### src/rtl/led_matrix_scanner_if.sv
// Bundle between game logic and the LED matrix scanner: back-buffer writes,
// swap handshake, and the scanned row/column drive lines.
interface led_matrix_scanner_if;
  logic       wr_en;
  logic [2:0] wr_x;
  logic [2:0] wr_y;
  logic [2:0] wr_rgb;
  logic       clr;
  logic       swap_req;
  logic       swap_ack;
  logic       frame_start;
  logic [2:0] comm;
  logic       enable;
  logic [7:0] LedR;
  logic [7:0] LedG;
  logic [7:0] LedB;

  modport master (
    output wr_en, wr_x, wr_y, wr_rgb, clr, swap_req,
    input  swap_ack, frame_start, comm, enable, LedR, LedG, LedB
  );

  modport slave (
    input  wr_en, wr_x, wr_y, wr_rgb, clr, swap_req,
    output swap_ack, frame_start, comm, enable, LedR, LedG, LedB
  );
endinterface

### src/rtl/led_matrix_scanner.sv
// Double-buffered 8x8 RGB frame store with row-multiplexed, blanked scan-out.
// Front/back swap is deferred to the frame boundary so no half-updated map shows.
module led_matrix_scanner #(
  parameter int ROW_TICKS   = 50000,
  parameter int BLANK_TICKS = 16
) (
  input logic               SYS_CLK,
  input logic               RST,
  led_matrix_scanner_if.slave bus
);

  localparam int CNT_W = $clog2(ROW_TICKS);
  localparam logic [CNT_W-1:0] CNT_LAST  = CNT_W'(ROW_TICKS - 1);
  localparam logic [CNT_W-1:0] CNT_BLANK = CNT_W'(BLANK_TICKS);

  // Clear-then-write of one row of one colour plane.
  function automatic logic [7:0] row_update(
    input logic [7:0] cur,
    input logic       clear,
    input logic       hit,
    input logic [2:0] col,
    input logic       val
  );
    logic [7:0] row;
    row = clear ? 8'h00 : cur;
    if (hit) row[col] = val;
    return row;
  endfunction

  // Active-low column drive; blanked rows float all columns high.
  function automatic logic [7:0] col_drive(input logic lit, input logic [7:0] plane);
    return lit ? ~plane : 8'hFF;
  endfunction

  // Frame store: [buffer][row][column] per colour plane.
  logic [1:0][7:0][7:0] plane_r;
  logic [1:0][7:0][7:0] plane_g;
  logic [1:0][7:0][7:0] plane_b;

  logic [CNT_W-1:0] cnt;
  logic [2:0]       comm;
  logic             front_sel;
  logic             pending;
  logic             swap_ack;
  logic             frame_start;
  logic             enable;
  logic [7:0]       led_r;
  logic [7:0]       led_g;
  logic [7:0]       led_b;

  logic             back_sel;
  logic             row_end;
  logic             boundary;
  logic             do_swap;
  logic [CNT_W-1:0] cnt_nxt;
  logic [2:0]       comm_nxt;
  logic             front_sel_nxt;
  logic             enable_nxt;
  logic [7:0][7:0]  back_r_nxt;
  logic [7:0][7:0]  back_g_nxt;
  logic [7:0][7:0]  back_b_nxt;

  // Scan timing and swap decision, evaluated one cycle ahead so the
  // registered outputs line up with the registered comm/cnt.
  always_comb begin
    back_sel      = ~front_sel;
    row_end       = (cnt == CNT_LAST);
    boundary      = row_end && (comm == 3'd7);
    do_swap       = boundary && (pending || bus.swap_req);
    cnt_nxt       = row_end ? '0 : cnt + CNT_W'(1);
    comm_nxt      = row_end ? comm + 3'd1 : comm;
    front_sel_nxt = front_sel ^ do_swap;
    enable_nxt    = (cnt_nxt >= CNT_BLANK);
  end

  // Back-buffer update; targets the buffer that is back before any swap this cycle.
  always_comb begin
    back_r_nxt = '0;
    back_g_nxt = '0;
    back_b_nxt = '0;
    for (int r = 0; r < 8; r++) begin
      back_r_nxt[r] = row_update(plane_r[back_sel][r], bus.clr,
                                 bus.wr_en && (bus.wr_x == 3'(r)), bus.wr_y, bus.wr_rgb[2]);
      back_g_nxt[r] = row_update(plane_g[back_sel][r], bus.clr,
                                 bus.wr_en && (bus.wr_x == 3'(r)), bus.wr_y, bus.wr_rgb[1]);
      back_b_nxt[r] = row_update(plane_b[back_sel][r], bus.clr,
                                 bus.wr_en && (bus.wr_x == 3'(r)), bus.wr_y, bus.wr_rgb[0]);
    end
  end

  always_ff @(posedge SYS_CLK) begin
    if (RST) begin
      plane_r     <= '0;
      plane_g     <= '0;
      plane_b     <= '0;
      cnt         <= '0;
      comm        <= 3'd0;
      front_sel   <= 1'b0;
      pending     <= 1'b0;
      swap_ack    <= 1'b0;
      frame_start <= 1'b0;
      enable      <= 1'b0;
      led_r       <= 8'hFF;
      led_g       <= 8'hFF;
      led_b       <= 8'hFF;
    end else begin
      plane_r[back_sel] <= back_r_nxt;
      plane_g[back_sel] <= back_g_nxt;
      plane_b[back_sel] <= back_b_nxt;
      cnt         <= cnt_nxt;
      comm        <= comm_nxt;
      front_sel   <= front_sel_nxt;
      // A request seen on the boundary is consumed by that boundary's swap.
      pending     <= boundary ? 1'b0 : (pending || bus.swap_req);
      swap_ack    <= do_swap;
      frame_start <= boundary;
      enable      <= enable_nxt;
      led_r       <= col_drive(enable_nxt, plane_r[front_sel_nxt][comm_nxt]);
      led_g       <= col_drive(enable_nxt, plane_g[front_sel_nxt][comm_nxt]);
      led_b       <= col_drive(enable_nxt, plane_b[front_sel_nxt][comm_nxt]);
    end
  end

  assign bus.swap_ack    = swap_ack;
  assign bus.frame_start = frame_start;
  assign bus.comm        = comm;
  assign bus.enable      = enable;
  assign bus.LedR        = led_r;
  assign bus.LedG        = led_g;
  assign bus.LedB        = led_b;

endmodule

### src/flat_wrapper.sv
// flat-port wrapper written by rule: the top's interface ports become plain ports
module led_matrix_scanner_flat 
#(
  parameter int ROW_TICKS   = 50000,
  parameter int BLANK_TICKS = 16
)
  (SYS_CLK, RST, bus_wr_en, bus_wr_x, bus_wr_y, bus_wr_rgb, bus_clr, bus_swap_req, bus_swap_ack, bus_frame_start, bus_comm, bus_enable, bus_LedR, bus_LedG, bus_LedB);
  led_matrix_scanner_if bus_i ();
  input logic SYS_CLK;
  input logic RST;
  input wire logic [$bits(bus_i.wr_en)-1:0] bus_wr_en;
  input wire logic [$bits(bus_i.wr_x)-1:0] bus_wr_x;
  input wire logic [$bits(bus_i.wr_y)-1:0] bus_wr_y;
  input wire logic [$bits(bus_i.wr_rgb)-1:0] bus_wr_rgb;
  input wire logic [$bits(bus_i.clr)-1:0] bus_clr;
  input wire logic [$bits(bus_i.swap_req)-1:0] bus_swap_req;
  output wire logic [$bits(bus_i.swap_ack)-1:0] bus_swap_ack;
  output wire logic [$bits(bus_i.frame_start)-1:0] bus_frame_start;
  output wire logic [$bits(bus_i.comm)-1:0] bus_comm;
  output wire logic [$bits(bus_i.enable)-1:0] bus_enable;
  output wire logic [$bits(bus_i.LedR)-1:0] bus_LedR;
  output wire logic [$bits(bus_i.LedG)-1:0] bus_LedG;
  output wire logic [$bits(bus_i.LedB)-1:0] bus_LedB;
  assign bus_i.wr_en = bus_wr_en;
  assign bus_i.wr_x = bus_wr_x;
  assign bus_i.wr_y = bus_wr_y;
  assign bus_i.wr_rgb = bus_wr_rgb;
  assign bus_i.clr = bus_clr;
  assign bus_i.swap_req = bus_swap_req;
  assign bus_swap_ack = bus_i.swap_ack;
  assign bus_frame_start = bus_i.frame_start;
  assign bus_comm = bus_i.comm;
  assign bus_enable = bus_i.enable;
  assign bus_LedR = bus_i.LedR;
  assign bus_LedG = bus_i.LedG;
  assign bus_LedB = bus_i.LedB;
  led_matrix_scanner #(.ROW_TICKS(ROW_TICKS), .BLANK_TICKS(BLANK_TICKS)) u_core (.SYS_CLK(SYS_CLK), .RST(RST), .bus(bus_i));
endmodule
### config.mk
export PLATFORM = ihp-sg13g2
export DESIGN_NAME = led_matrix_scanner_flat
export DESIGN_NICKNAME = d
export VERILOG_FILES = /design/src/rtl/led_matrix_scanner_if.sv /design/src/rtl/led_matrix_scanner.sv /design/src/flat_wrapper.sv
export SDC_FILE = /design/constraint.sdc
export NUM_CORES = 1
export LEC_CHECK = 0
export ABC_AREA = 1
export BUFFER_PORTS_ARGS = -buffer_cell sg13g2_buf_2
export CORE_ASPECT_RATIO = 1.25
export CORE_MARGIN = 24
export CORE_UTILIZATION = 25
export CTS_CLUSTER_SIZE = 8
export DETAILED_ROUTE_END_ITERATION = 6
export PLACE_DENSITY_LB_ADDON = 0.05
export RECOVER_POWER = 50
export SETUP_SLACK_MARGIN = 0.05
export SLEW_MARGIN = 30
export SYNTH_ARGS = -nofsm -noshare
export SYNTH_HDL_FRONTEND = slang
export SYNTH_SLANG_ARGS = --single-unit
### constraint.sdc
create_clock -name SYS_CLK -period 4.35 [get_ports SYS_CLK]
set_clock_uncertainty 0.05 [all_clocks]
set_input_delay 0.87 -clock SYS_CLK [delete_from_list [all_inputs] [get_ports SYS_CLK]]
set_output_delay 0.87 -clock SYS_CLK [all_outputs]
set_load 0.005 [all_outputs]
# Word level (Yosys, flattened, before mapping)
# Cells that the tools add are included.
[totals] register_bits=432 latch_bits=0 ram_bits=0 mem_bits_ro=0 inputBits=14 out_inout_bits=30 word_cells=197 mem_count=0
[classes] n_addsub=2 multipliers=0 div=0 order_cmp=7 n_eq_ne=9 shift=0 mux=99 n_bitwise=6 n_reduce_logical=16
[op_table] operator="64-bit two-way mux" count=13
[op_table] operator="8-bit two-way mux" count=51
[op_table] operator="128-bit bitwise mux" count=3
[op_table] operator="8-bit bitwise mux" count=24
[op_table] operator="8-bit binary-select mux with 3-bit select" count=3
[op_table] operator="64-bit demux with 1-bit select" count=1
[op_table] operator="8-bit NOT" count=3
[op_table] operator="16-bit by 1-bit adder with 16-bit output, second input constant" count=1
[op_table] operator="16-bit equality test, second input constant" count=1
[op_table] operator="16-bit by 5-bit >= comparator with 1-bit output, second input constant" count=1
[op_table] operator="16-bit two-way mux" count=1
[op_table] operator="3-bit equality test, second input constant" count=5
[op_table] operator="1-bit logical AND" count=12
[op_table] operator="3-bit by 4-bit less-than comparator with 1-bit output, second input constant" count=2
[op_table] operator="3-bit by 2-bit equality test with 1-bit output, second input constant" count=2
[op_table] operator="1-bit by 2-bit less-than comparator with 1-bit output, second input constant" count=2
[op_table] operator="2-bit OR reduction" count=2
[op_table] operator="3-bit by 1-bit adder with 3-bit output, second input constant" count=1
[op_table] operator="1-bit demux with 3-bit select" count=1
[op_table] operator="3-bit by 1-bit equality test with 1-bit output, second input constant" count=1
[op_table] operator="3-bit by 1-bit >= comparator with 1-bit output, second input constant" count=1
[op_table] operator="3-bit logical NOT" count=1
[op_table] operator="3-bit two-way mux" count=1
[op_table] operator="1-bit NOT" count=2
[op_table] operator="4 further kinds" count=4

# Depth between registers and ports, before layout
# Gate-level depths: netlist of the first run.
[logic_depth] depth_word=9 depth_mapped=20 depth_no_buf=15

# Worst setup path before layout of the first run
# OpenSTA, ideal clock, no wires.
[synth_timing] path_kind="input port to flip-flop" startpoint="in bus_swap_req" endpoint="reg u_core.led_b[2] (netlist: u_core.bus.LedB[2])" setup_ns=0.115 arrival_ns=1.671 setup_slack_ns=2.514 stages=12 cell_sequence="nor2_1 > nor3_1 > xnor2_1 > buf_4 > buf_8 > buf_8 > nand2_1 > nand3_1 > nand2_1 > nand2_1 > nand2_1 > nand2_2"
[synth_via] elab_chain_cells=8
[synth_rtl] item="start, declared" line_no="flat_wrapper.sv:16" source="input wire logic [$bits(bus_i.swap_req)-1:0] bus_swap_req;"
[synth_rtl] item="1-bit logical OR" line_no="led_matrix_scanner.sv:69" source="do_swap = boundary && (pending || bus.swap_req);"
[synth_rtl] item="1-bit logical AND" line_no="led_matrix_scanner.sv:69"
[synth_rtl] item="1-bit XOR" line_no="led_matrix_scanner.sv:72" source="front_sel_nxt = front_sel ^ do_swap;"
[synth_rtl] item="64-bit two-way mux (not written as such) (2 in series)" line_no="led_matrix_scanner.sv:120" source="led_b <= col_drive(enable_nxt, plane_b[front_sel_nxt][comm_nxt]);"
[synth_rtl] item="8-bit binary-select mux with 3-bit select" line_no="led_matrix_scanner.sv:120"
[synth_rtl] item="8-bit two-way mux (not written as such)" line_no="led_matrix_scanner.sv:120"
[synth_rtl] item="8-bit NOT" line_no="led_matrix_scanner.sv:32" source="return lit ? ~plane : 8'hFF;"
[synth_rtl] item="end signal, assigned" line_no="led_matrix_scanner.sv:120"
[synth_rtl] item="end, declared" line_no="led_matrix_scanner.sv:49" source="logic [7:0] led_b;"
# Every way passes these cells. The select of a mux whose other input is x is not followed.
# A chain may end at the register's enable or synchronous reset.

# Worst setup path after layout of the first run
[layout_timing] startpoint="reg u_core.cnt[0]" endpoint="reg u_core.led_r[1] (netlist: u_core.bus.LedR[1])"
[layout_via] elab_chain_cells=9 word_cells_on_any_way=15 classes_between="1 x add/sub; 1 x order compare; 1 x eq/ne; 6 x mux; 3 x bitwise; 3 x reduce/logical"
[layout_rtl] item="start, declared" line_no="led_matrix_scanner.sv:40" source="logic [CNT_W-1:0] cnt;"
[layout_rtl] item="start signal, assigned" line_no="led_matrix_scanner.sv:110" source="cnt <= cnt_nxt;"
[layout_rtl] item="branches (longest 9 deep; another with 16-bit by 1-bit adder with 16-bit output)"
[layout_rtl] item="end signal, assigned" line_no="led_matrix_scanner.sv:118" source="led_r <= col_drive(enable_nxt, plane_r[front_sel_nxt][comm_nxt]);"
[layout_rtl] item="end, declared" line_no="led_matrix_scanner.sv:47" source="logic [7:0] led_r;"
# Parallel ways; which one is timed is not known. The select of a mux whose other input is x is not followed.

==> impl_metrics.prom, run 1 <==
# TYPE chip_impl_metric gauge
chip_impl_metric{name="rows",unit=""} 127
chip_impl_metric{name="timing.slew.headroom",unit="%"} 58.0
chip_impl_info{name="outcome",value="finished clean"} 1
chip_impl_metric{name="gate_count_post_synth",unit=""} 3483
chip_impl_metric{name="power_density_of_the_placed_cells",unit="nW/um^2"} 169
chip_impl_metric{name="setup.reg_to_reg.worst_slack",unit="ps"} 1420
chip_impl_info{name="critPathSlowestCell",value="sg13g2_buf_1"} 1
chip_impl_metric{name="top_level_ports",unit=""} 44
chip_impl_info{name="grt_setup_unrepaired",value="no"} 1
chip_impl_metric{name="cp_data_required_time",unit="ps"} 4480
chip_impl_metric{name="cp_num_cells",unit=""} 16
chip_impl_metric{name="timing.final.hold_violations",unit=""} 0
chip_impl_metric{name="globalRouteOverflowTotal",unit=""} 0
chip_impl_metric{name="cts_hold_buffers",unit=""} 0
chip_impl_metric{name="route.final.wire_length",unit="mm"} 131
chip_impl_metric{name="all_layer_global_routing_usage",unit="%"} 7.19
chip_impl_metric{name="period_share",unit="%"} 67.2
chip_impl_metric{name="critical_path.max_stage_delay",unit="ps"} 310
chip_impl_info{name="post_synth_main_area_contributors",value="sg13g2_dfrbpq_1 (45%), sg13g2_o21ai_1 (16%), sg13g2_a21oi_1 (13%)"} 1
chip_impl_metric{name="htreeDepth",unit=""} 3
chip_impl_metric{name="fanout_violations",unit=""} 0
chip_impl_metric{name="grt_first_pass_wirelength",unit="mm"} 192
chip_impl_metric{name="place.detailed.hpwl",unit="mm"} 101
chip_impl_metric{name="timing_worst_slew_pin_value",unit="ps"} 1050
chip_impl_metric{name="core-area",unit="sq um"} 186000
chip_impl_metric{name="synth-seq-cells",unit=""} 432
chip_impl_metric{name="leakagePower",unit="nW"} 8410
chip_impl_info{name="netlist.top_cell.by_area",value="sg13g2_dfrbpq_1"} 1
chip_impl_metric{name="drt-pass1-iter-count",unit=""} 5
chip_impl_metric{name="critical_path_buf_inv_count",unit=""} 5
chip_impl_info{name="hp-class",value="reg2reg"} 1
chip_impl_info{name="ys_dominant_reg_cell",value="sg13g2_dfrbpq_1"} 1
chip_impl_metric{name="grt_max_degree",unit=""} 9
chip_impl_info{name="worst_path_dominant_cell_family",value="buffers and inverters"} 1
chip_impl_metric{name="yosysWarningCount",unit=""} 1
chip_impl_metric{name="cts_setup_buffers",unit=""} 0
chip_impl_metric{name="report.final.setup_viol",unit=""} 0
chip_impl_metric{name="detail_route.vias_per_cell",unit=""} 5.97
chip_impl_metric{name="detail_route.drc_violations",unit=""} 0
chip_impl_metric{name="cts_buffers",unit=""} 63
chip_impl_metric{name="worst_ir_drop_vdd",unit="uV"} 3720
chip_impl_metric{name="remaining_antenna_violation_count_after_routing",unit=""} 0
chip_impl_metric{name="grt_antenna_before_repair",unit=""} 0
chip_impl_metric{name="floorplan.die.height",unit="um"} 533
chip_impl_metric{name="layout-drive-gt1-share",unit="%"} 2.54
chip_impl_metric{name="finalWeightedCongestion",unit=""} 0.470
chip_impl_metric{name="initial_utilization",unit="%"} 25.3
chip_impl_info{name="criticalPathCategory",value="reg2reg"} 1
chip_impl_metric{name="worstRegToRegCells",unit=""} 16
chip_impl_info{name="synth_top_cells_by_count",value="sg13g2_o21ai_1 (840), sg13g2_a21oi_1 (698), sg13g2_nand2_1 (533), sg13g2_dfrbpq_1 (432), sg13g2_buf_1 (252)"} 1
chip_impl_info{name="worstSetupStartpoint",value="u_core.cnt[0]"} 1
chip_impl_metric{name="critPathMaxFanout",unit=""} 8
chip_impl_metric{name="syn2layout_area_growth",unit="%"} 14.6
chip_impl_metric{name="tritoncts_num_sinks",unit=""} 432
chip_impl_info{name="cts_tree",value="built"} 1
chip_impl_metric{name="tns",unit="ps"} 0
chip_impl_metric{name="syn_avg_cell_area",unit="sq um"} 13.5
chip_impl_info{name="crit_top_cell",value="sg13g2_nand2_1"} 1
chip_impl_info{name="r2r-end",value="u_core.bus.LedR[1]"} 1
chip_impl_info{name="r2r_start",value="u_core.cnt[0]"} 1
chip_impl_metric{name="timing.fmax",unit="MHz"} 342
chip_impl_info{name="clk_root_buffer_cell",value="sg13g2_buf_16"} 1
chip_impl_info{name="yosys.cell_count.top_type",value="sg13g2_o21ai_1"} 1
chip_impl_metric{name="synth.yosys.seq_area_share",unit="%"} 45.0
chip_impl_metric{name="grt_pass1_vias",unit=""} 25200
chip_impl_metric{name="chipWidth",unit="um"} 436
chip_impl_metric{name="vias",unit=""} 24900
chip_impl_metric{name="design.final.nets",unit=""} 4181
chip_impl_metric{name="critical_path_arrival",unit="ps"} 3050
chip_impl_metric{name="yosys.area.top_type_share",unit="%"} 45.0
chip_impl_metric{name="post-layout-total-power",unit="W"} 0.00909
chip_impl_metric{name="port_buffers",unit=""} 43
chip_impl_metric{name="clk_pin_slew",unit="ps"} 30
chip_impl_info{name="endpoint_kind",value="register"} 1
chip_impl_metric{name="min_period",unit="ps"} 2930
chip_impl_info{name="start_kind",value="register"} 1
chip_impl_metric{name="wl_per_cell",unit="um"} 31.4
chip_impl_info{name="setup.worst_path.end",value="u_core.bus.LedR[1]"} 1
chip_impl_metric{name="synth_cell_types",unit=""} 25
chip_impl_info{name="cells_traversed_along_the_worst_timing_path",value="nand2_1 > nor2b_1 > nand2_1 > nor2_1 > nand4_1 > buf_1 > xnor2_1 > buf_1 > inv_1 > buf_1 > buf_1 > nand3_1 > nand2_1 > nand2_1 > nand2_1 > nand2_1"} 1
chip_impl_metric{name="tapCellCount",unit=""} 0
chip_impl_metric{name="cts.path.max_buffers",unit=""} 3
chip_impl_metric{name="ctsResizeCount",unit=""} 0
chip_impl_metric{name="cap_violations",unit=""} 0
chip_impl_metric{name="timing_max_transition_violations_final",unit=""} 0
chip_impl_metric{name="floorplan.die_area",unit="sq um"} 232000
chip_impl_metric{name="dr.first_iter.drc_count",unit=""} 1081
chip_impl_metric{name="clock_latency",unit="ps"} 310
chip_impl_metric{name="post_synth_instance_area",unit="sq um"} 47000
area by class of cell:
cell class,count,area (sq um)
Clock buffer,65,2950
Timing Repair Buffer,518,3790
Inverter,145,789
Sequential cell,432,21200
Tie cell,432,3140
Multi-Input combinational cell,2575,22100
Antenna cell,1,5.44
Fill cell,13000,132000
stage by stage:
stage	area [sq um]	hold slack [ps]	setup WS (ps)	std cells	util [%]
after global placement	51100	232	1510	4102	27.4
after detailed placement	51100	230	1540	4102	27.4
after CTS	54000	238	1500	4167	29.0
after global routing	53900	258	934	4167	28.9
final	53900	237	1420	4168	28.9
after floorplan	50200	210	2510	3914	-
worst min path at each step:
stage	from	end	slack, ps	cells after the start
2_1_floorplan	u_core.cnt[0]	u_core.cnt[0]	210	1
3_3_place_gp	u_core.cnt[0]	u_core.cnt[0]	230	1
3_5_place_dp	u_core.cnt[0]	u_core.cnt[0]	230	1
4_1_cts	u_core.cnt[0]	u_core.cnt[0]	240	1
5_1_grt	u_core.cnt[0]	u_core.cnt[0]	260	1
6_report	u_core.cnt[0]	u_core.cnt[0]	240	1
cells in the final DEF, fill, tap and decap left out, types with 4 or more instances in the layout:
master             n
sg13g2_a21oi_1   698
sg13g2_buf_1     500
sg13g2_buf_16     65
sg13g2_buf_2      18
sg13g2_dfrbpq_1  432
sg13g2_inv_1     145
sg13g2_nand2_1   535
sg13g2_nand2_2    21
sg13g2_nand2b_1    5
sg13g2_nand3_1   110
sg13g2_nor2_1    228
sg13g2_nor2b_1    99
sg13g2_nor3_1     27
sg13g2_o21ai_1   840
sg13g2_tiehi     432
sg13g2_xnor2_1     4
power breakdown:
part	total, W	switching [W]	internal (W)
sequential	0.00537	0.00000432	0.00536
combinational	0.000237	0.000196	0.0000400
clock	0.00349	0.00131	0.00217
total	0.00909	0.00151	0.00757
per-layer routing:
metal   GRT usage [%]  vias to the layer above  routed length (um)
Metal3           11.7                      313               58500
Metal2           17.4                    11400               70000
Metal1              -                    13100                   -
Metal5              0                        -                   0
Metal4         0.0885                        0                2580
state kept, by name, indices dropped and copies added, names as in the netlist:
| name | cells |
|---|---|
| u_core.bus.LedB | 8 |
| u_core.bus.LedG | 8 |
| u_core.bus.LedR | 8 |
| u_core.bus.comm | 3 |
| u_core.bus.enable | 1 |
| u_core.bus.frame_start | 1 |
| u_core.bus.swap_ack | 1 |
| u_core.cnt | 16 |
| u_core.front_sel | 1 |
| u_core.pending | 1 |
| u_core.plane_b | 128 |
| u_core.plane_g | 128 |
| u_core.plane_r | 128 |
cells by family after synthesis:
logic type      count (synthesis)  share of synthesized area, %
compound gates               1540                          29.7
xor+xnor                        4                         0.123
buf+inv                       475                          8.02
flops                         432                          45.0
other cells                     1                        0.0154
simple gates                 1031                          17.1
worst register-to-register path, delay by kind of cell, from the launching register on:
kind | cells | stage delay, ps
simple gates | 10 | 1140
flops | 1 | 200
buf+inv | 5 | 1290
xor+xnor | 1 | 120
Note: power is estimated with default switching activity, not from simulation.
==> run 2: changes to the inputs <==
- clock period: 4.35 -> 2.8 ns (I/O delays scaled with it)
==> run 2 against run 1 <==
Via count increased by 0.37%. Register-to-register slack got worse by 1100 ps. Worst hold slack improved by 2.7 ps. First-iteration DRC count increased by 3.0%. Combinational power increased by 61%. Sequential cell count unchanged. Global-route usage increased by 0.26 points. Routed wire length increased by 3.3%. Largest power group unchanged. Largest cell class unchanged. Worst setup slack got worse by 1100 ps.
==> impl_metrics.prom, run 2 (same netlist as run 1, synthesis figures left out) <==
# TYPE chip_impl_metric gauge
chip_impl_metric{name="route.final.wire_length",unit="mm"} 135
chip_impl_metric{name="detail_route.drc_violations",unit=""} 0
chip_impl_metric{name="timing.fmax",unit="MHz"} 410
chip_impl_metric{name="min_period",unit="ps"} 2440
chip_impl_metric{name="power_density_of_the_placed_cells",unit="nW/um^2"} 259
chip_impl_metric{name="fanout_violations",unit=""} 0
chip_impl_metric{name="all_layer_global_routing_usage",unit="%"} 7.45
chip_impl_metric{name="design.final.nets",unit=""} 4225
chip_impl_metric{name="grt_antenna_before_repair",unit=""} 1
chip_impl_info{name="endpoint_kind",value="register"} 1
chip_impl_metric{name="dr.first_iter.drc_count",unit=""} 1113
chip_impl_info{name="hp-class",value="reg2reg"} 1
chip_impl_info{name="start_kind",value="register"} 1
chip_impl_metric{name="worst_ir_drop_vdd",unit="uV"} 32300
chip_impl_metric{name="drt-pass1-iter-count",unit=""} 5
chip_impl_metric{name="cts.path.max_buffers",unit=""} 3
chip_impl_metric{name="clk_pin_slew",unit="ps"} 30
chip_impl_metric{name="tritoncts_num_sinks",unit=""} 432
chip_impl_metric{name="leakagePower",unit="nW"} 8370
chip_impl_metric{name="detail_route.vias_per_cell",unit=""} 5.93
chip_impl_metric{name="detailedPlace.worstSlack",unit="ps"} 354
chip_impl_info{name="criticalPathCategory",value="reg2reg"} 1
chip_impl_metric{name="initial_utilization",unit="%"} 25.3
chip_impl_metric{name="globalRouteOverflowTotal",unit=""} 0
chip_impl_metric{name="floorplan.die.height",unit="um"} 533
chip_impl_metric{name="critical_path.max_stage_delay",unit="ps"} 420
chip_impl_metric{name="htreeDepth",unit=""} 3
chip_impl_metric{name="cts_setup_buffers",unit=""} 0
chip_impl_metric{name="floorplan.die_area",unit="sq um"} 232000
chip_impl_metric{name="rows",unit=""} 127
chip_impl_info{name="clk_root_buffer_cell",value="sg13g2_buf_16"} 1
chip_impl_metric{name="grt_first_pass_wirelength",unit="mm"} 197
chip_impl_metric{name="tapCellCount",unit=""} 0
chip_impl_metric{name="finalWeightedCongestion",unit=""} 0.473
chip_impl_info{name="cts_tree",value="built"} 1
chip_impl_metric{name="place.detailed.hpwl",unit="mm"} 105
chip_impl_metric{name="tns",unit="ps"} 0
chip_impl_metric{name="cp_data_required_time",unit="ps"} 2930
chip_impl_metric{name="timing.final.hold_violations",unit=""} 0
chip_impl_metric{name="port_buffers",unit=""} 43
chip_impl_metric{name="core-area",unit="sq um"} 186000
chip_impl_info{name="worst_path_dominant_cell_family",value="buffers and inverters"} 1
chip_impl_info{name="layout_commonest_cell",value="sg13g2_o21ai_1"} 1
chip_impl_metric{name="wl_per_cell",unit="um"} 32.1
chip_impl_metric{name="critical_path_buf_inv_count",unit=""} 7
chip_impl_info{name="grt_setup_unrepaired",value="no"} 1
chip_impl_info{name="crit_top_cell",value="sg13g2_buf_1"} 1
chip_impl_metric{name="cts_hold_buffers",unit=""} 0
chip_impl_metric{name="minimum_setup_slack_in_the_final_design",unit="ps"} 359
chip_impl_metric{name="chipWidth",unit="um"} 436
chip_impl_metric{name="critical_path_arrival",unit="ps"} 2570
chip_impl_info{name="most_used_cells_in_the_layout_excluding_fill_and_tap_cells",value="sg13g2_o21ai_1 (840), sg13g2_a21oi_1 (698), sg13g2_nand2_1 (534)"} 1
chip_impl_metric{name="period_share",unit="%"} 87.2
chip_impl_metric{name="grt_pass1_vias",unit=""} 25400
chip_impl_metric{name="timing_worst_slew_pin_value",unit="ps"} 464
chip_impl_info{name="largestRegisters",value="u_core.plane_b (128), u_core.plane_g (128), u_core.plane_r (128)"} 1
chip_impl_metric{name="report.final.setup_viol",unit=""} 0
chip_impl_metric{name="syn2layout_area_growth",unit="%"} 15.9
chip_impl_metric{name="clock_latency",unit="ps"} 310
chip_impl_metric{name="grt_max_degree",unit=""} 9
chip_impl_info{name="outcome",value="finished clean"} 1
chip_impl_metric{name="critPathMaxFanout",unit=""} 8
chip_impl_info{name="cells_traversed_along_the_worst_timing_path",value="inv_1 > buf_1 > buf_1 > buf_1 > buf_1 > buf_1 > buf_1 > a21oi_1 > o21ai_1 > nand2_1 > o21ai_1 > a21oi_1"} 1
chip_impl_metric{name="top_level_ports",unit=""} 44
chip_impl_metric{name="ctsResizeCount",unit=""} 0
chip_impl_info{name="critPathSlowestCell",value="sg13g2_buf_1"} 1
chip_impl_metric{name="cts_buffers",unit=""} 63
chip_impl_metric{name="remaining_antenna_violation_count_after_routing",unit=""} 0
chip_impl_metric{name="vias",unit=""} 25000
chip_impl_metric{name="timing.slew.headroom",unit="%"} 81.5
chip_impl_metric{name="timing_max_transition_violations_final",unit=""} 0
chip_impl_metric{name="cap_violations",unit=""} 0
chip_impl_metric{name="layout-drive-gt1-share",unit="%"} 3.89
run 2: metal layers:
layer	global-route usage, %	vias to the layer above	routed length, um	share of wire (%)
Metal1	-	13200	-	-
Metal5	0	-	12	0.0089
Metal2	18.1	11500	72700	54
Metal3	12.2	286	60300	45
Metal4	0.0248	4	2250	1.7
run 2: cell type report:
| class | count | area (sq um) |
|---|---|---|
| Fill cell | 13000 | 132000 |
| Clock buffer | 65 | 2950 |
| Multi-Input combinational cell | 2575 | 22100 |
| Inverter | 145 | 791 |
| Antenna cell | 1 | 5.44 |
| Timing Repair Buffer | 562 | 4400 |
| Tie cell | 432 | 3140 |
| Sequential cell | 432 | 21200 |
run 2: final timing paths:
kind / start / end / cells after the start / slack [ps]
max: u_core.front_sel / u_core.plane_g[86] / 12 / 360
max reg2reg: u_core.front_sel / u_core.plane_g[86] / 12 / 360
min reg2reg: u_core.cnt[0] / u_core.cnt[0] / 1 / 240
min: u_core.cnt[0] / u_core.cnt[0] / 1 / 240
run 2: stage by stage:
step                hold WS, ps  cell area (sq um)  power [W]  instances  util, %
floorplan                   210              50200    0.00863       3914        -
global placement            231              51700    0.00880       4146     27.8
detailed placement          236              51700    0.00879       4146     27.8
CTS                         244              54600     0.0143       4211     29.4
global route                264              54500     0.0145       4211     29.3
finish                      239              54500     0.0141       4212     29.3
run 2: report_power, final:
part | switching, W | internal (W)
Sequential | 0.00000657 | 0.00833
Combinational | 0.000312 | 0.0000701
Clock | 0.00203 | 0.00337
Total | 0.00235 | 0.0118
run 2: worst reg2reg max path, stage delays in order, from the launching register on:
cell and delay [ps]:
sg13g2_dfrbpq_1 220, sg13g2_inv_1 260, sg13g2_buf_1 430, sg13g2_buf_1 240, sg13g2_buf_1 200, sg13g2_buf_1 180, sg13g2_buf_1 190, sg13g2_buf_1 160
sg13g2_a21oi_1 80, sg13g2_o21ai_1 50, sg13g2_nand2_1 70, sg13g2_o21ai_1 70, sg13g2_a21oi_1 100
==> run 3: changes to the inputs <==
- clock period: 2.8 -> 2.5 ns (I/O delays scaled with it)
==> run 3 against run 2 <==
Cell count is 0.66% higher. Worst hold slack worse by 2.3 ps. Critical path type unchanged. Worst setup slack worse by 70 ps. Register-to-register slack worse by 70 ps. Final area is 0.99% higher. Global-route usage is 0.14 points lower. Via count is 0.74% higher. Non-clock buffer count is 28 higher. Clock-buffer cell count stayed put.
==> impl_metrics.prom, run 3 (same netlist as run 1, synthesis figures left out) <==
# TYPE chip_impl_metric gauge
chip_impl_info{name="outcome",value="finished clean"} 1
chip_impl_metric{name="top_level_ports",unit=""} 44
chip_impl_metric{name="timing_worst_slew_pin_value",unit="ps"} 370
chip_impl_metric{name="detail_route.drc_violations",unit=""} 0
chip_impl_info{name="cells_traversed_along_the_worst_timing_path",value="inv_1 > buf_1 > buf_1 > buf_1 > buf_1 > buf_1 > a21oi_1 > o21ai_1 > nand2_1 > o21ai_1 > a21oi_1"} 1
chip_impl_metric{name="worst_ir_drop_vdd",unit="uV"} 4240
chip_impl_metric{name="timing.slew.headroom",unit="%"} 85.2
chip_impl_info{name="worst_path_dominant_cell_family",value="buffers and inverters"} 1
chip_impl_metric{name="timing.final.hold_violations",unit=""} 0
chip_impl_metric{name="tns",unit="ps"} 0
chip_impl_info{name="hp-class",value="reg2reg"} 1
chip_impl_metric{name="period_share",unit="%"} 88.4
chip_impl_metric{name="cp_data_required_time",unit="ps"} 2630
chip_impl_metric{name="fanout_violations",unit=""} 0
chip_impl_metric{name="power.clock.fraction",unit="%"} 38.2
chip_impl_info{name="cts_tree",value="built"} 1
chip_impl_metric{name="all_layer_global_routing_usage",unit="%"} 7.31
chip_impl_metric{name="grt_pass1_vias",unit=""} 25100
chip_impl_metric{name="tritoncts_num_sinks",unit=""} 432
chip_impl_metric{name="globalRouteOverflowTotal",unit=""} 0
chip_impl_metric{name="finalNonFillerCells",unit=""} 4240
chip_impl_metric{name="flop_pwr_share",unit="%"} 59.0
chip_impl_metric{name="htreeDepth",unit=""} 3
chip_impl_metric{name="route.final.wire_length",unit="mm"} 134
chip_impl_info{name="largestRegisters",value="u_core.plane_b (128), u_core.plane_g (128), u_core.plane_r (128)"} 1
chip_impl_metric{name="remaining_antenna_violation_count_after_routing",unit=""} 0
chip_impl_info{name="criticalPathCategory",value="reg2reg"} 1
chip_impl_metric{name="port_buffers",unit=""} 43
chip_impl_info{name="most_used_cells_in_the_layout_excluding_fill_and_tap_cells",value="sg13g2_o21ai_1 (840), sg13g2_a21oi_1 (698), sg13g2_nand2_1 (533)"} 1
chip_impl_metric{name="rows",unit=""} 127
chip_impl_metric{name="chipWidth",unit="um"} 436
chip_impl_info{name="layout_commonest_cell",value="sg13g2_o21ai_1"} 1
chip_impl_metric{name="critical_path.max_stage_delay",unit="ps"} 360
chip_impl_metric{name="min_period",unit="ps"} 2210
chip_impl_metric{name="leakagePower",unit="nW"} 8360
chip_impl_metric{name="clock_latency",unit="ps"} 310
chip_impl_metric{name="timing_max_transition_violations_final",unit=""} 0
chip_impl_info{name="endpoint_kind",value="register"} 1
chip_impl_metric{name="report.final.setup_viol",unit=""} 0
chip_impl_metric{name="grt_antenna_before_repair",unit=""} 2
chip_impl_metric{name="initial_utilization",unit="%"} 25.3
chip_impl_metric{name="grt_max_degree",unit=""} 9
chip_impl_info{name="critPathSlowestCell",value="sg13g2_dfrbpq_1"} 1
chip_impl_metric{name="layout-drive-gt1-share",unit="%"} 5.02
chip_impl_metric{name="syn2layout_area_growth",unit="%"} 17.1
chip_impl_metric{name="dr.first_iter.drc_count",unit=""} 1101
chip_impl_metric{name="vias",unit=""} 25200
chip_impl_metric{name="critical_path_buf_inv_count",unit=""} 6
chip_impl_metric{name="cts.path.max_buffers",unit=""} 3
chip_impl_metric{name="floorplan.die_area",unit="sq um"} 232000
chip_impl_metric{name="grt_first_pass_wirelength",unit="mm"} 194
chip_impl_metric{name="detail_route.vias_per_cell",unit=""} 5.93
chip_impl_metric{name="tapCellCount",unit=""} 0
chip_impl_metric{name="power_density_of_the_placed_cells",unit="nW/um^2"} 287
chip_impl_metric{name="cellInternalPower",unit="W"} 0.0132
chip_impl_info{name="clk_root_buffer_cell",value="sg13g2_buf_16"} 1
chip_impl_metric{name="critical_path_arrival",unit="ps"} 2340
chip_impl_metric{name="place.detailed.hpwl",unit="mm"} 103
chip_impl_metric{name="postPlaceCellArea",unit="sq um"} 52100
chip_impl_info{name="crit_top_cell",value="sg13g2_buf_1"} 1
chip_impl_info{name="start_kind",value="register"} 1
chip_impl_metric{name="finalHoldWorstSlack",unit="ps"} 237
chip_impl_metric{name="timing.fmax",unit="MHz"} 452
chip_impl_metric{name="core-area",unit="sq um"} 186000
chip_impl_metric{name="cap_violations",unit=""} 0
chip_impl_metric{name="critPathMaxFanout",unit=""} 8
chip_impl_metric{name="cts_buffers",unit=""} 63
chip_impl_metric{name="drt-pass1-iter-count",unit=""} 4
chip_impl_metric{name="total_switching_power",unit="W"} 0.00261
chip_impl_metric{name="finalCoreUtilization",unit="%"} 29.6
chip_impl_metric{name="design.final.nets",unit=""} 4253
chip_impl_metric{name="floorplan.die.height",unit="um"} 533
chip_impl_metric{name="wl_per_cell",unit="um"} 31.5
chip_impl_metric{name="clk_pin_slew",unit="ps"} 30
chip_impl_metric{name="power_frac_comb",unit="%"} 2.8
chip_impl_metric{name="design_area",unit="sq um"} 55100
chip_impl_metric{name="placed_cells",unit=""} 4164
chip_impl_metric{name="finalWeightedCongestion",unit=""} 0.472
chip_impl_info{name="grt_setup_unrepaired",value="yes"} 1
chip_impl_metric{name="sw_frac_of_total",unit="%"} 16.5
## run 3: through the flow
stage          worst slack [ps]  total power (W)
2_1_floorplan               877          0.00966
3_3_place_gp                131          0.00986
3_5_place_dp               26.1          0.00986
4_1_cts                    84.6           0.0160
5_1_grt                    38.5           0.0163
6_report                    289           0.0158
## run 3: final cells by class
cell class / instances / area, sq um
Antenna cell: 1 / 5.44
Tie cell: 432 / 3140
Fill cell: 12900 / 131000
Timing Repair Buffer: 590 / 4920
Clock buffer: 65 / 2950
Multi-Input combinational cell: 2575 / 22100
Sequential cell: 432 / 21200
Inverter: 145 / 795
## run 3: power by group through the flow
| stage | logic [W] | registers, W | clock network (W) |
|---|---|---|---|
| 4_1_cts | 0.000442 | 0.00933 | 0.00620 |
| 3_3_place_gp | 0.000444 | 0.00942 | 0 |
| 6_report | 0.000437 | 0.00934 | 0.00605 |
| 5_1_grt | 0.000505 | 0.00933 | 0.00648 |
| 3_5_place_dp | 0.000441 | 0.00942 | 0 |
| 2_1_floorplan | 0.000250 | 0.00941 | 0 |
## run 3: final timing paths
path | end | slack, ps | start | depth (start not counted)
worst min register to register | u_core.cnt[0] | 240 | u_core.cnt[0] | 1
worst max-delay path | u_core.plane_g[119] | 290 | u_core.front_sel | 11
worst max register to register | u_core.plane_g[119] | 290 | u_core.front_sel | 11
worst min-delay path | u_core.cnt[0] | 240 | u_core.cnt[0] | 1
## run 3: routing by layer
layer	global-route usage [%]	wire length, um	vias up
Metal2	17.7	72500	11500
Metal1	-	-	13300
Metal3	11.9	59100	321
Metal5	0	21	-
Metal4	0.0318	2150	4
## run 3: what timing repair did
item,CTS,global route
endpoints found under the setup margin,2,24
setup buffers,3,7
pin swaps,0,2
resized for setup,0,15
hold buffers,0,0
